## src/rtl/alu_pkg.sv

```systemverilog
// Shared definitions for the sequential ALU: opcodes, CLFZN flag positions, FSM states.
package alu_pkg;

  typedef enum logic [3:0] {
    OP_ADD  = 4'd0,
    OP_ADDC = 4'd1,
    OP_SUB  = 4'd2,
    OP_SUBC = 4'd3,
    OP_CMP  = 4'd4,
    OP_AND  = 4'd5,
    OP_OR   = 4'd6,
    OP_XOR  = 4'd7,
    OP_NOT  = 4'd8,
    OP_MOV  = 4'd9,
    OP_LSH  = 4'd10,
    OP_RSH  = 4'd11,
    OP_ARSH = 4'd12
  } op_e;

  localparam int FLAG_C = 4;
  localparam int FLAG_L = 3;
  localparam int FLAG_F = 2;
  localparam int FLAG_Z = 1;
  localparam int FLAG_N = 0;

  typedef enum logic [1:0] {
    ST_IDLE  = 2'd0,
    ST_SHIFT = 2'd1,
    ST_DONE  = 2'd2
  } state_e;

endpackage

```

## src/rtl/alu_addsub.sv

```systemverilog
// Shared adder/subtractor; in subtract mode cin is a borrow-in and cout a borrow-out.
module alu_addsub #(
  parameter int WIDTH = 16
) (
  input  logic [WIDTH-1:0] a,
  input  logic [WIDTH-1:0] b,
  input  logic             cin,
  input  logic             sub,
  output logic [WIDTH-1:0] sum,
  output logic             cout,
  output logic             ovf
);

  logic [WIDTH-1:0] w_b;
  logic             w_c0;
  logic [WIDTH:0]   w_full;

  // a - b - borrow == a + ~b + ~borrow
  assign w_b    = sub ? ~b : b;
  assign w_c0   = sub ? ~cin : cin;
  assign w_full = {1'b0, a} + {1'b0, w_b} + {{WIDTH{1'b0}}, w_c0};
  assign sum    = w_full[WIDTH-1:0];
  assign cout   = sub ? ~w_full[WIDTH] : w_full[WIDTH];
  assign ovf    = (a[WIDTH-1] == w_b[WIDTH-1]) && (sum[WIDTH-1] != a[WIDTH-1]);

endmodule

```

## src/rtl/alu_seq.sv

```systemverilog
// Handshaked ALU with persistent CLFZN flags and bit-serial variable shifts.
module alu_seq
  import alu_pkg::*;
#(
  parameter int WIDTH   = 16,
  parameter int SHAMT_W = $clog2(WIDTH)
) (
  input  logic             clk,
  input  logic             rst_n,
  input  logic             in_valid,
  output logic             in_ready,
  input  logic [3:0]       op,
  input  logic [WIDTH-1:0] a,
  input  logic [WIDTH-1:0] b,
  output logic             out_valid,
  input  logic             out_ready,
  output logic [WIDTH-1:0] result,
  output logic [4:0]       flags
);

  state_e             r_state;
  logic [WIDTH-1:0]   r_result;
  logic [WIDTH-1:0]   r_work;
  logic [4:0]         r_flags;
  logic [SHAMT_W-1:0] r_cnt;
  logic [3:0]         r_shop;

  logic               w_accept;
  logic [SHAMT_W-1:0] w_k;
  logic               w_is_shift;
  logic               w_long;
  logic               w_sub;
  logic               w_cin;
  logic [WIDTH-1:0]   w_sum;
  logic               w_cout;
  logic               w_ovf;
  logic [WIDTH-1:0]   w_res;
  logic [4:0]         w_flags;

  function automatic logic [WIDTH-1:0] shift1(input logic [3:0] sop, input logic [WIDTH-1:0] x);
    case (sop)
      OP_LSH:  shift1 = {x[WIDTH-2:0], 1'b0};
      OP_RSH:  shift1 = {1'b0, x[WIDTH-1:1]};
      default: shift1 = {x[WIDTH-1], x[WIDTH-1:1]};
    endcase
  endfunction

  assign in_ready   = (r_state == ST_IDLE) || ((r_state == ST_DONE) && out_ready);
  assign out_valid  = (r_state == ST_DONE);
  assign result     = r_result;
  assign flags      = r_flags;
  assign w_accept   = in_valid && in_ready;
  assign w_k        = b[SHAMT_W-1:0];
  assign w_is_shift = (op == OP_LSH) || (op == OP_RSH) || (op == OP_ARSH);
  assign w_long     = w_is_shift && (w_k > SHAMT_W'(1));
  assign w_sub      = (op == OP_SUB) || (op == OP_SUBC) || (op == OP_CMP);
  // Carry-in always comes from the flag register, never from the adder output.
  assign w_cin      = ((op == OP_ADDC) || (op == OP_SUBC)) ? r_flags[FLAG_C] : 1'b0;

  alu_addsub #(.WIDTH(WIDTH)) u_addsub (
    .a    (a),
    .b    (b),
    .cin  (w_cin),
    .sub  (w_sub),
    .sum  (w_sum),
    .cout (w_cout),
    .ovf  (w_ovf)
  );

  always_comb begin
    w_res   = '0;
    w_flags = r_flags;
    case (op)
      OP_ADD, OP_ADDC, OP_SUB, OP_SUBC: begin
        w_res           = w_sum;
        w_flags[FLAG_C] = w_cout;
        w_flags[FLAG_F] = w_ovf;
        w_flags[FLAG_Z] = (w_sum == '0);
      end
      OP_CMP: begin
        w_flags[FLAG_L] = w_cout;
        w_flags[FLAG_N] = w_sum[WIDTH-1] ^ w_ovf;
        w_flags[FLAG_Z] = (a == b);
      end
      OP_AND:  w_res = a & b;
      OP_OR:   w_res = a | b;
      OP_XOR:  w_res = a ^ b;
      OP_NOT:  w_res = ~a;
      OP_MOV:  w_res = a;
      OP_LSH, OP_RSH, OP_ARSH: w_res = (w_k == '0) ? a : shift1(op, a);
      default: w_res = '0;
    endcase
  end

  always_ff @(posedge clk) begin
    if (!rst_n) begin
      r_state  <= ST_IDLE;
      r_result <= '0;
      r_flags  <= '0;
      r_cnt    <= '0;
      r_shop   <= '0;
    end else if (w_accept) begin
      if (w_long) begin
        r_work  <= shift1(op, a);
        r_cnt   <= w_k - SHAMT_W'(1);
        r_shop  <= op;
        r_state <= ST_SHIFT;
      end else begin
        r_result <= w_res;
        r_flags  <= w_flags;
        r_state  <= ST_DONE;
      end
    end else if (r_state == ST_SHIFT) begin
      // The shift performed while the counter reads 1 is the final one.
      if (r_cnt == SHAMT_W'(1)) begin
        r_result <= shift1(r_shop, r_work);
        r_cnt    <= '0;
        r_state  <= ST_DONE;
      end else begin
        r_work <= shift1(r_shop, r_work);
        r_cnt  <= r_cnt - SHAMT_W'(1);
      end
    end else if ((r_state == ST_DONE) && out_ready) begin
      r_state <= ST_IDLE;
    end
  end

endmodule

```

## config.mk

```make
export PLATFORM = asap7
export DESIGN_NAME = alu_seq
export DESIGN_NICKNAME = d
export VERILOG_FILES = /design/src/rtl/alu_pkg.sv /design/src/rtl/alu_addsub.sv /design/src/rtl/alu_seq.sv
export SDC_FILE = /design/constraint.sdc
export NUM_CORES = 1
export LEC_CHECK = 0
export BUFFER_PORTS_ARGS = -buffer_cell BUFx2_ASAP7_75t_R
export CAP_MARGIN = 20
export CORE_MARGIN = 1
export CORE_UTILIZATION = 40
export CORNER = WC
export CTS_BUF_LIST = BUFx4_ASAP7_75t_R
export DETAILED_ROUTE_END_ITERATION = 8
export PLACE_DENSITY = 0.72
export REMOVE_ABC_BUFFERS = 1
export SLEW_MARGIN = 5
export SYNTH_ARGS = -nofsm -noshare
export SYNTH_HDL_FRONTEND = slang
export SYNTH_HIERARCHICAL = 1
export SYNTH_MINIMUM_KEEP_SIZE = 0
export SYNTH_SLANG_ARGS = --single-unit
```

## constraint.sdc

```tcl
# times in ps, capacitances in fF
create_clock -name clk -period 1195 [get_ports clk]
set_input_delay 239 -clock clk [delete_from_list [all_inputs] [get_ports clk]]
set_output_delay 239 -clock clk [all_outputs]
set_load 2 [all_outputs]
```

## asap7_excerpts/config.mk

```make
# Some lines of asap7/config.mk
# The design's config.mk overrides what is set with ?=.
export DONT_USE_CELLS          = *x1p*_ASAP7* *xp*_ASAP7*
export DONT_USE_CELLS          += SDF* ICG*
export IO_PLACER_H             ?= M4
export IO_PLACER_V             ?= M5
export PLACE_DENSITY ?= 0.60
export MIN_ROUTING_LAYER       ?= M2
export MIN_CLK_ROUTING_LAYER   ?= M4
export MAX_ROUTING_LAYER       ?= M7
```

## asap7_excerpts/tech.lef

```lef
# Some lines of asap7/lef/asap7_tech_1x_201209.lef
LAYER M2
  TYPE ROUTING ;
  DIRECTION HORIZONTAL ;
  WIDTH 0.018 ;
  PITCH 0.045 0.036 ;
END M2
LAYER M3
  TYPE ROUTING ;
  DIRECTION VERTICAL ;
  PITCH 0.036 ;
  WIDTH 0.018 ;
END M3
LAYER M4
  TYPE ROUTING ;
  DIRECTION HORIZONTAL ;
  PITCH 0.048 ;
  WIDTH 0.024 ;
END M4
LAYER M5
  TYPE ROUTING ;
  DIRECTION VERTICAL ;
  PITCH 0.048 ;
  WIDTH 0.024 ;
END M5
LAYER M6
  TYPE ROUTING ;
  DIRECTION HORIZONTAL ;
  PITCH 0.064 ;
  WIDTH 0.032 ;
END M6
LAYER M7
  TYPE ROUTING ;
  DIRECTION VERTICAL ;
  PITCH 0.064 ;
  WIDTH 0.032 ;
  TYPE ROUTING ;
  DIRECTION VERTICAL ;
END M7
# Some lines of asap7/lef/asap7sc7p5t_28_R_1x_220121a.lef
SITE asap7sc7p5t
  CLASS CORE ;
  SIZE 0.054 BY 0.270 ;
END asap7sc7p5t
```

## asap7_excerpts/setRC.tcl

```tcl
# Some lines of asap7/setRC.tcl
# kohm/um and fF/um, for estimates until the routed wires are extracted.
set_layer_rc -layer M2 -resistance 4.62311E-02 -capacitance 1.84542E-01
set_layer_rc -layer M3 -resistance 3.63251E-02 -capacitance 1.53955E-01
set_layer_rc -layer M4 -resistance 2.03083E-02 -capacitance 1.89434E-01
set_layer_rc -layer M5 -resistance 1.93005E-02 -capacitance 1.71593E-01
set_layer_rc -layer M6 -resistance 1.18619E-02 -capacitance 1.76146E-01
set_layer_rc -layer M7 -resistance 1.25311E-02 -capacitance 1.47030E-01
set_wire_rc -signal -resistance 3.23151E-02 -capacitance 1.73323E-01
set_wire_rc -clock -resistance 5.13971E-02 -capacitance 1.44549E-01
```

## asap7_excerpts/cells.lib

```liberty
/* An excerpt, not the whole library; the values are those that the flow read. Cells: for some kinds
   of gate, the type with the most total area after synthesis (run 1). It also covers part of the
   worst setup path after synthesis (run 1). Some of that path's arcs have their delay table, with
   only the index points near the path's slews and loads. Units and nominal conditions, the same in
   each file, are given once. Everything else is left out. */
/* asap7/lib/NLDM/asap7sc7p5t_AO_RVT_SS_nldm_211120.lib.gz */
library (asap7sc7p5t_AO_RVT_SS_nldm_211120) {
  delay_model : table_lookup;
  capacitive_load_unit (1,ff);
  leakage_power_unit : "1pW";
  time_unit : "1ps";
  voltage_unit : "1V";
  nom_temperature : 100;
  nom_voltage : 0.63;
  operating_conditions (PVT_0P63V_100C) {
    process : 1;
    temperature : 100;
    voltage : 0.63;
  }
  cell (AO21x1_ASAP7_75t_R) {
    area : 0.08748;
    leakage_power () {
      value : 1595.57;
    }
    pin (Y) {
      direction : output;
      function : "(A1 * A2) + (B)";
      max_capacitance : 46.08;
    }
    pin (A1) {
      direction : input;
      capacitance : 0.514506;
    }
    pin (A2) {
      direction : input;
      capacitance : 0.528252;
    }
    pin (B) {
      direction : input;
      capacitance : 0.529141;
    }
  }
}
/* asap7/lib/NLDM/asap7sc7p5t_INVBUF_RVT_SS_nldm_220122.lib.gz */
library (asap7sc7p5t_INVBUF_RVT_SS_nldm_211120) {
  lu_table_template (delay_template_7x7_x1) {
    variable_1 : input_net_transition;
    variable_2 : total_output_net_capacitance;
  }
  cell (BUFx3_ASAP7_75t_R) {
    area : 0.08748;
    pin (Y) {
      direction : output;
      function : "A";
      max_capacitance : 92.16;
      timing () {
        related_pin : "A";
        timing_sense : positive_unate;
        timing_type : combinational;
        cell_rise (delay_template_7x7_x1) {
          index_1 ("10, 20");
          index_2 ("2.88, 5.76, 11.52");
          values ( \
            "27.1437, 33.8478, 46.5008", \
            "30.8771, 37.5719, 50.2205" \
          );
        }
      }
    }
    pin (A) {
      direction : input;
      capacitance : 0.587707;
    }
  }
  cell (INVx1_ASAP7_75t_R) {
    area : 0.04374;
    pin (Y) {
      direction : output;
      function : "!A";
      max_capacitance : 46.08;
      timing () {
        related_pin : "A";
        timing_sense : negative_unate;
        timing_type : combinational;
        cell_rise (delay_template_7x7_x1) {
          index_1 ("20, 40, 80");
          index_2 ("0.72, 1.44");
          values ( \
            "15.21, 20.0288", \
            "20.1677, 26.8262", \
            "26.7299, 36.0015" \
          );
        }
      }
    }
    pin (A) {
      direction : input;
      capacitance : 0.578766;
    }
  }
}
/* asap7/lib/NLDM/asap7sc7p5t_SEQ_RVT_SS_nldm_220123.lib */
library (asap7sc7p5t_SEQ_RVT_SS_nldm_220123) {
  cell (DFFHQNx1_ASAP7_75t_R) {
    area : 0.2916;
    leakage_power () {
      value : 3148.24;
    }
    pin (QN) {
      direction : output;
      function : "IQN";
      max_capacitance : 46.08;
    }
    pin (CLK) {
      direction : input;
      capacitance : 0.446638;
    }
    pin (D) {
      direction : input;
      capacitance : 0.524726;
    }
    ff (IQN,IQNN) {
      clocked_on : "CLK";
      next_state : "!D";
    }
  }
}
/* asap7/lib/NLDM/asap7sc7p5t_SIMPLE_RVT_SS_nldm_211120.lib.gz */
library (asap7sc7p5t_SIMPLE_RVT_SS_nldm_211120) {
  lu_table_template (delay_template_7x7_x1) {
    variable_1 : input_net_transition;
    variable_2 : total_output_net_capacitance;
  }
  cell (AND2x2_ASAP7_75t_R) {
    area : 0.08748;
    pin (Y) {
      direction : output;
      function : "(A * B)";
      max_capacitance : 92.16;
      timing () {
        related_pin : "A";
        timing_sense : positive_unate;
        timing_type : combinational;
        cell_fall (delay_template_7x7_x1) {
          index_1 ("40, 80, 160");
          index_2 ("1.44, 2.88, 5.76");
          values ( \
            "42.3114, 47.0452, 55.0957", \
            "54.4402, 59.4088, 67.629", \
            "70.7507, 76.2048, 84.874" \
          );
        }
      }
    }
    pin (A) {
      direction : input;
      capacitance : 0.447496;
    }
    pin (B) {
      direction : input;
      capacitance : 0.490388;
    }
  }
  cell (OR5x1_ASAP7_75t_R) {
    area : 0.11664;
    pin (Y) {
      direction : output;
      function : "(A) + (B) + (C) + (D) + (E)";
      max_capacitance : 46.08;
      timing () {
        related_pin : "E";
        timing_sense : positive_unate;
        timing_type : combinational;
        cell_fall (delay_template_7x7_x1) {
          index_1 ("5, 10, 20");
          index_2 ("0.72, 1.44");
          values ( \
            "70.6392, 77.7301", \
            "71.802, 78.8959", \
            "73.7134, 80.7947" \
          );
        }
      }
    }
    pin (A) {
      direction : input;
      capacitance : 0.483058;
    }
    pin (B) {
      direction : input;
      capacitance : 0.434739;
    }
    pin (C) {
      direction : input;
      capacitance : 0.433194;
    }
    pin (D) {
      direction : input;
      capacitance : 0.434474;
    }
    pin (E) {
      direction : input;
      capacitance : 0.47167;
    }
  }
  cell (XNOR2x2_ASAP7_75t_R) {
    area : 0.16038;
    leakage_power () {
      value : 3279.96;
    }
    pin (Y) {
      direction : output;
      function : "(A * B) + (!A * !B)";
      max_capacitance : 92.16;
    }
    pin (A) {
      direction : input;
      capacitance : 0.902191;
    }
    pin (B) {
      direction : input;
      capacitance : 0.858791;
    }
  }
}
```

**Word-level counts from Yosys, hierarchy flattened**

Cells that the tools add are included.

- Register bits after elaboration: 47
- Latch bits: 0
- RAM bits: 0
- Bits in read-only memories: 0
- Input port bits: 40
- Output and inout port bits: 23
- Word-level logic and storage cells: 100
- Memories kept: 0

- Add/subtract/negate cells: 4
- $mul: 0
- Divide/modulo/power cells: 0
- Magnitude comparators: 1
- Eq/ne operators: 24
- Shift operators: 0
- Muxes and demuxes: 26
- Bitwise gates (word level): 9
- Reduce and logical (&&, ||, !) cells: 28

Operators with widths:

| kind | count |
|---|---|
| $mux 16 | 10 |
| $pmux 16 s7 | 1 |
| $pmux 16 s2 | 2 |
| $not 16->16 | 2 |
| $eq 4x4->1 const B | 7 |
| $add 16x16->17 | 1 |
| $add 17x1->17 | 1 |
| $and 16x16->16 | 1 |
| $eq 16x16->1 | 1 |
| $eq 4x3->1 const B | 4 |
| $logic_not 16->1 | 1 |
| $mux 4 | 4 |
| $or 16x16->16 | 1 |
| $xor 16x16->16 | 1 |
| $reduce_and 3->1 | 4 |
| $mux 2 | 5 |
| $eq 4x1->1 const B | 2 |
| $eq 4x2->1 const B | 2 |
| $logic_not 4->1 | 2 |
| $sub 4x1->4 const B | 2 |
| $logic_or 1x1->1 | 6 |
| $reduce_and 2->1 | 3 |
| $reduce_bool 2->1 | 3 |
| $gt 4x1->1 const B | 1 |
| other kinds (17) | 25 |

**Depth between registers and ports, before layout**

Gate-level depths: netlist (run 1).

- Word-level depth: 9
- Depth in mapped cells: 23

**By module**

Netlist (run 1), hierarchy kept.

Modules (own cells, without submodules):

| module | instances | cells each | area an instance (sq um) | sequential area each (sq um) |
|---|---|---|---|---|
| alu_seq | 1 | 575 | 66.383 | 13.705 |
| alu_addsub | 1 | 218 | 25.223 | 0.000 |

**Worst setup path before layout (run 1)**

OpenSTA, ideal clock, no wires.

- Kind: input to register
- Start: input port op[3]
- End: register r_flags[1], in the netlist flags[1]
- Library setup time: 29.5 ps
- Data arrival time: 1295.9 ps
- Required time: 1165.5 ps
- Setup slack: -130.4 ps
- Stages on the path: 23
- Path buffers: 5
- Path through: BUFx4f > INVx2 > AND4x1 > AO21x1 > BUFx12f > BUFx3 > BUFx6f > BUFx2 > XNOR2x2 > FAx1 > FAx1 > AND2x2 > MAJx2 > OR4x1 > AO32x1 > OAI21x1 > XOR2x2 > OR4x1 > OR5x1 > OR4x1 > INVx1 > OR3x1 > AND3x1

- Word-level cells in the longest chain between the ends: 8

Ends and longest elaborated chain:

| element | RTL line | text |
|---|---|---|
| from (decl) | alu_seq.sv:12 | `input logic [3:0] op,` |
| $eq 4x2->1 | alu_seq.sv:56 | `assign w_sub = (op == OP_SUB) \|\| (op == OP_SUBC) \|\| (op == OP_CMP);` |
| $logic_or 1x1->1 | alu_seq.sv:56 |  |
| $logic_or 1x1->1 * | alu_seq.sv:56 |  |
| via w_sub | alu_seq.sv:32 | `logic w_sub;` |
| $mux 16 | alu_addsub.sv:19 | `assign w_b = sub ? ~b : b;` |
| $add 16x16->17 | alu_addsub.sv:21 | `assign w_full = {1'b0, a} + {1'b0, w_b} + {{WIDTH{1'b0}}, w_c0};` |
| $add 17x1->17 * | alu_addsub.sv:21 |  |
| via w_sum[12] | alu_seq.sv:34 | `logic [WIDTH-1:0] w_sum;` |
| $logic_not 16->1 * | alu_seq.sv:78 | `w_flags[FLAG_Z] = (w_sum == '0);` |
| $pmux 1 s2 * | alu_seq.sv:73 | `case (op)` |
| to (signal assigned) | alu_seq.sv:110 | `r_flags <= w_flags;` |
| to (decl) | alu_seq.sv:24 | `logic [4:0] r_flags;` |

Mark *: on every way through the listed nets, which the timed path passes. The rest lies on a longest branch.
A chain may end at the register's enable or synchronous reset.

**Worst setup path after layout (run 1)**

Same ends and word-level chain as after synthesis.

**Cells and area after synthesis (run 1), for the excerpt's cell types**

Cells by type:

| cell type | count | total area (sq um) |
|---|---|---|
| DFFHQNx1 | 47 | 13.705 |
| XNOR2x2 | 64 | 10.264 |
| AO21x1 | 81 | 7.086 |
| AND2x2 | 36 | 3.149 |
| INVx1 | 71 | 3.106 |
| BUFx3 | 10 | 0.875 |
| OR5x1 | 1 | 0.117 |
| types not in the excerpt (40) | 483 | 53.304 |
| total | 793 | 91.606 |

**Slew, load and delay along the worst setup path after synthesis (run 1)**

OpenSTA, ideal clock, no wires.

- Kind: input to register
- Arrival at the input port: 239.0 ps

Arcs:

| cell type | timing arc | edges | slew at the input (ps) | load capacitance (fF) | arc delay (ps) |
|---|---|---|---|---|---|
| BUFx4f | A to Y | fall to fall | 0.0 | 5.27 | 28.2 |
| INVx2 | A to Y | fall to rise | 20.4 | 3.10 | 20.2 |
| AND4x1 | D to Y | rise to rise | 26.4 | 3.59 | 69.8 |
| AO21x1 | B to Y | rise to rise | 62.2 | 2.18 | 45.0 |
| BUFx12f | A to Y | rise to rise | 37.7 | 8.39 | 34.0 |
| BUFx3 | A to Y | rise to rise | 17.9 | 6.92 | 39.3 |
| BUFx6f | A to Y | rise to rise | 38.8 | 5.33 | 35.5 |
| BUFx2 | A to Y | rise to rise | 19.6 | 7.95 | 51.8 |
| XNOR2x2 | A to Y | rise to fall | 61.6 | 1.84 | 68.4 |
| FAx1 | B to CON | fall to rise | 21.2 | 3.25 | 68.8 |
| FAx1 | B to CON | rise to fall | 121.8 | 1.79 | 66.5 |
| AND2x2 | A to Y | fall to fall | 73.8 | 1.05 | 51.2 |
| MAJx2 | B to Y | fall to fall | 15.9 | 0.99 | 44.8 |
| OR4x1 | C to Y | fall to fall | 16.8 | 0.88 | 59.5 |
| AO32x1 | A2 to Y | fall to fall | 24.1 | 1.82 | 54.2 |
| OAI21x1 | A2 to Y | fall to rise | 29.2 | 1.28 | 24.7 |
| XOR2x2 | B to Y | rise to fall | 32.9 | 0.88 | 44.4 |
| OR4x1 | B to Y | fall to fall | 16.0 | 0.47 | 53.4 |
| OR5x1 | E to Y | fall to fall | 19.8 | 0.51 | 71.6 |
| OR4x1 | B to Y | fall to fall | 23.8 | 0.58 | 55.8 |
| INVx1 | A to Y | fall to rise | 20.9 | 0.50 | 14.0 |
| OR3x1 | B to Y | rise to rise | 14.6 | 0.51 | 21.9 |
| AND3x1 | B to Y | rise to rise | 13.0 | 0.52 | 34.1 |

- Data arrival time: 1295.9 ps
- Required time: 1165.5 ps
- Setup slack: -130.4 ps

==> metrics.txt, run 1 <==
outcome completed; share of cells above drive strength 1 0.386; Max transition margin 0.185; placed insts 900; Area Growth Syn to Fin 2.99%; Antenna Nets Post-Route 0; drt first pass iters 4; cell with the most instances after synthesis AO21x1; full die area 294 µm²; Final Skew 5.62 ps; Post-synth top cells AO21x1 (81), INVx1 (71), XNOR2x2 (64); worst skew pair latency 87 ps; RSZ-0062 raised after global routing false; number of max-slew violations in the final report 0; Area contributors post-synth DFFHQNx1 (15%), XNOR2x2 (11%), AO21x1 (7.7%), OA211x2 (5.3%), NAND2x1 (4.7%); Power Dens Cells 1750 nW/µm²; leak pwr 1010 nW; GR Layer Usage M3 0.161; first-pass GRT wire length 3.30 mm; CP Buf/Inv Count 3; std cell rows 55; adder-cell share of the synthesized area 0.0131; crit-path max cell delay 81 ps; CTS clk-pin slew, worst paths 42 ps; Slowest cell on crit path OR5x1; width of the die 17.1 µm; Most Crowded Layer GR M2; n_diodes 0; CTS tree done; Cell Chain, Critical Path BUFx2, INVx2, AND4x1, AO21x2, XNOR2x2, FAx1, FAx1, AND2x2, MAJx2, OR4x1, AO32x1, OAI21x1, XOR2x2, OR4x1, OR5x1, OR4x1, INVx1, OR3x1, AND3x1; startpoint types input port; CTS Sinks 47; IO Count 63; Req. time, crit path 1260 ps; crit path kind input port to register; total CTS buffers 5; Netlist cell types 47; cts repair resizes 0; final setup vio count 0; Compound-Gate Fraction of Synth Area 0.347; critical path's top delay family simple AND/OR/NAND/NOR gates; Total Routing Usage GR 0.0846; DRT Wirelength 2.10 mm; core box area 224 µm²; Mapped Area 91.6 µm²; Max Cap Violations 0; Worst Hold Class register to register; IO buf count 62; Synth top area share 0.150; post-CTS setup buffers 0; Post-Synthesis Cells 793; Routability Congestion 0.579; r2r startpoint flags[4]; via count 7167; largest net degree at the start of global routing 45; share of flip-flops with an asynchronous set or reset 0; Final Critical Period 1069 ps; CP Launch Point op[3]; simple-gate share of the synthesized area 0.240; Critical Path Fanout Max 12; H-Tree Depth 2; Die Height 17.1 µm; CP endpoint kind register; FMAX 936 MHz; Final #Nets 839; Max Buffers Root-to-Sink 2; main combinational cell family by area after synthesis compound AO/OA/AOI/OAI gates; most used cell, CP OR4x1; period utilisation layout 0.894; Avg Inst Size Synth 0.116 µm²; GR M2 Demand/Resource 0.217; vias in the first global route 6269; hold_sp result[2]; drt wl/cell 2.31 µm; Arr. time, crit path 1134 ps; DP HPWL 1.58 mm; Max VDD drop 0.760 mV; Post-Layout Cell Count 908; total congestion overflow 0; xor/xnor cell area share of the yosys netlist 0.141; Seq/Total Area, Yosys 0.150; Post-CTS Hold Buffers 0; Yosys reg bits 47; fin worst setup slack 126 ps; DRT iter0 DRCs 284; Post-synth top flop DFFHQNx1; post-synth top area cell DFFHQNx1; M4 track demand over resource 0.0181; Initial Utilization 0.409; DRC violation count after routing 0; Post-Place Setup Slack 38.6 ps; Fin. Hold Viols 0; DR vias/cell 7.89; Tightest Pin Transition 261 ps; Root Driver BUFx4; YS warnings 33
-- power breakdown --
part           total (mW)  switching, mW  internal, mW
registers          0.0565        0.00673        0.0496
logic              0.0890         0.0416        0.0465
clock network      0.0198         0.0130       0.00683
total               0.165         0.0613         0.103
-- worst reg2reg max path, delay by kind of cell, from the launching register on --
kind | cells | stage delay [ps]
DFF | 1 | 80
AOI/OAI and AO/OA | 2 | 86
adders and majority gates | 3 | 153
buffers and inverters | 2 | 48
xor gates and xnor gates | 2 | 104
and+or+nand+nor | 8 | 407
-- routing by layer --
| metal | share of wire | wire length, µm |
|---|---|---|
| M6 | 0 | 0 |
| M2 | 0.42 | 876 |
| M5 | 0.016 | 34 |
| M7 | 0 | 0 |
| M3 | 0.48 | 1000 |
| M4 | 0.088 | 184 |
-- worst paths after layout --
kind / endpoint / slack [ps] / cells after the start
max: flags[1] / 126 / 19
min: result[2] / 89 / 1
max reg2reg: flags[1] / 301 / 17
min reg2reg: result[2] / 89 / 1
-- cells by family (layout without fill, tap and decap cells) --
kind of cell | after synthesis | in the layout
AO/OA/AOI/OAI | 271 | 271
XOR/XNOR | 80 | 80
adder cells (fa/ha/maj) | 8 | 8
buffers and inverters | 151 | 156
flip-flops | 47 | 47
AND/OR/NAND/NOR | 236 | 236
-- final cells by class --
| class | instances | area (µm²) |
|---|---|---|
| fillers | 1178 | 129 |
| clock inverters | 3 | 0.233 |
| inverters | 74 | 3.34 |
| well taps | 110 | 3.21 |
| multi-input cells | 595 | 67.9 |
| flip-flops and latches | 47 | 13.7 |
| repair buffers | 74 | 5.44 |
| clock buffers | 5 | 0.510 |
-- per-stage QoR --
| stage | setup TNS (ps) | total power, mW | instance area, µm² | hold WS (ps) | utilization |
|---|---|---|---|---|---|
| 3_5_place_dp | 0 | 0.147 | 93.6 | 89.2 | 0.418 |
| 3_3_place_gp | 0 | 0.146 | 93.6 | 88.7 | 0.418 |
| 6_report | 0 | 0.165 | 94.3 | 89.2 | 0.422 |
| 2_1_floorplan | -1145 | 0.129 | 84.9 | 83.2 | - |
| 4_1_cts | 0 | 0.165 | 94.3 | 90.3 | 0.422 |
| 5_1_grt | 0 | 0.171 | 94.3 | 93.6 | 0.422 |
-- cells in the final DEF (no fill, tap or decap), types with 2 or more instances in the layout --
cell	instances
AO22x1	3
BUFx4	5
NOR2x1	42
XNOR2x1	6
AND5x1	14
AOI221x1	10
AO21x1	80
AND4x1	11
AO32x1	18
NAND2x1	49
XOR2x2	10
OAI21x1	10
BUFx2	73
XNOR2x2	64
DFFHQNx1	47
AOI211x1	17
OA21x2	32
NOR3x1	2
AOI21x1	29
AO222x2	7
AO21x2	4
OR2x2	9
INVx6	2
OR3x1	27
FAx1	2
AO22x2	2
AND3x1	28
OR4x1	11
AND2x2	36
INVx2	4
NAND2x2	2
AO221x1	11
AO221x2	3
INVx1	71
MAJx2	6
OA211x2	42
-- state kept, by name, indices dropped and copies added (netlist names) --
register and cells:
flags 5, r_cnt 4, r_shop 4, r_state 2, r_work 16, result 16
Note: power is estimated with default switching activity, not from simulation.
==> run 2, diff against run 1 <==
--- a/config.mk
+++ b/config.mk
@@ -13,6 +13,7 @@
 export CTS_BUF_LIST = BUFx4_ASAP7_75t_R
 export DETAILED_ROUTE_END_ITERATION = 8
 export PLACE_DENSITY = 0.72
+export RECOVER_POWER = 100
 export REMOVE_ABC_BUFFERS = 1
 export SLEW_MARGIN = 5
 export SYNTH_ARGS = -nofsm -noshare
==> metrics.txt, run 2 (synthesis results as in run 1) <==
outcome finished with violations; failing checks max-slew violations; final setup vio count 0; drt first pass iters 4; Total Routing Usage GR 0.0846; IO Count 63; Design Area, Final 94.0 µm²; reg2reg path depth 18; width of the die 17.1 µm; drt wl/cell 2.32 µm; Req. time, crit path 1260 ps; crit path kind input port to register; DP HPWL 1.58 mm; std cell rows 55; Final Critical Period 1096 ps; Max Cap Violations 0; GR Layer Usage M3 0.161; DRT iter0 DRCs 271; total CTS buffers 5; Tightest Pin Transition 440 ps; vias in the first global route 6269; startpoint types input port; total congestion overflow 0; cts repair resizes 0; Fin. Hold Viols 0; Hold Crit Depth 1; Setup TNS 0 ps; Layout Utilization 0.420; Root Driver BUFx4; M4 track demand over resource 0.0181; number of max-slew violations in the final report 60; CTS clk-pin slew, worst paths 43 ps; Most Crowded Layer GR M2; GR M2 Demand/Resource 0.217; n_diodes 0; largest net degree at the start of global routing 45; full die area 294 µm²; RSZ-0062 raised after global routing false; Max transition margin -0.374; worst skew pair latency 86 ps; via count 7250; first-pass GRT wire length 3.30 mm; DR vias/cell 7.98; Placed Area 93.6 µm²; Area Growth Syn to Fin 2.64%; Post-CTS Hold Buffers 0; DRC violation count after routing 0; Die Height 17.1 µm; most common cell after layout, fill and taps aside AO21x1; FMAX 913 MHz; Arr. time, crit path 1160 ps; Power Dens Cells 1760 nW/µm²; Final Skew 5.20 ps; Max VDD drop 0.751 mV; CP endpoint kind register; Final #Nets 839; Critical Path Fanout Max 12; Initial Utilization 0.409; leak pwr 1000 nW; DRT Wirelength 2.11 mm; core box area 224 µm²; IO buf count 62; share of cells above drive strength 1 0.376; Worst Hold Class register to register; Routability Congestion 0.579; Max Buffers Root-to-Sink 2; period utilisation layout 0.917; most frequent cells in the layout AO21x1 (83), BUFx2 (73), INVx1 (72); CTS Sinks 47; H-Tree Depth 2; post-CTS setup buffers 0; CTS tree done; Antenna Nets Post-Route 0
-- run 2: final cells by class --
class | instances | area, µm²
inverters | 74 | 3.32
multi-input cells | 595 | 67.6
clock buffers | 5 | 0.510
fillers | 1181 | 130
repair buffers | 74 | 5.44
clock inverters | 3 | 0.233
flip-flops and latches | 47 | 13.7
well taps | 110 | 3.21
-- run 2: stage by stage --
step	power (mW)	instances	setup WS (ps)	hold slack (ps)
3_5_place_dp	0.147	900	38.6	89.2
2_1_floorplan	0.129	716	-239	83.2
4_1_cts	0.165	908	134	90.3
3_3_place_gp	0.146	900	48.7	88.7
5_1_grt	0.171	908	71.5	93.6
6_report	0.165	908	99.2	89.1
-- run 2: power breakdown --
part	switching [mW]	leakage, nW	internal (mW)
logic	0.0415	857	0.0465
clock network	0.0129	11.8	0.00683
registers	0.00673	135	0.0496
-- run 2: critical path: stages --
cell and delay [ps]:
BUFx2 43, INVx1 46, AND4x1 58, AO21x1 41, XNOR2x2 65, FAx1 59, BUFx2 51, OR2x2 29
MAJx2 37, AO32x1 49, AO22x1 57, AOI21x1 28, OA21x2 43, XNOR2x2 42, OR4x1 57, OR5x1 80
OR4x1 58, INVx1 15, OR3x1 23, AND3x1 35
-- run 2: final timing paths --
path,to,slack (ps),startpoint
max,flags[1],99,op[3]
min reg2reg,result[2],89,result[2]
max reg2reg,flags[1],300,flags[4]
min,result[2],89,result[2]
-- run 2: routing by layer --
layer / wire length [µm] / up-vias
M3: 1010 / 406
M6: 0 / 0
M1: - / 2823
M5: 35 / 0
M7: 0 / -
M4: 182 / 37
M2: 883 / 3984
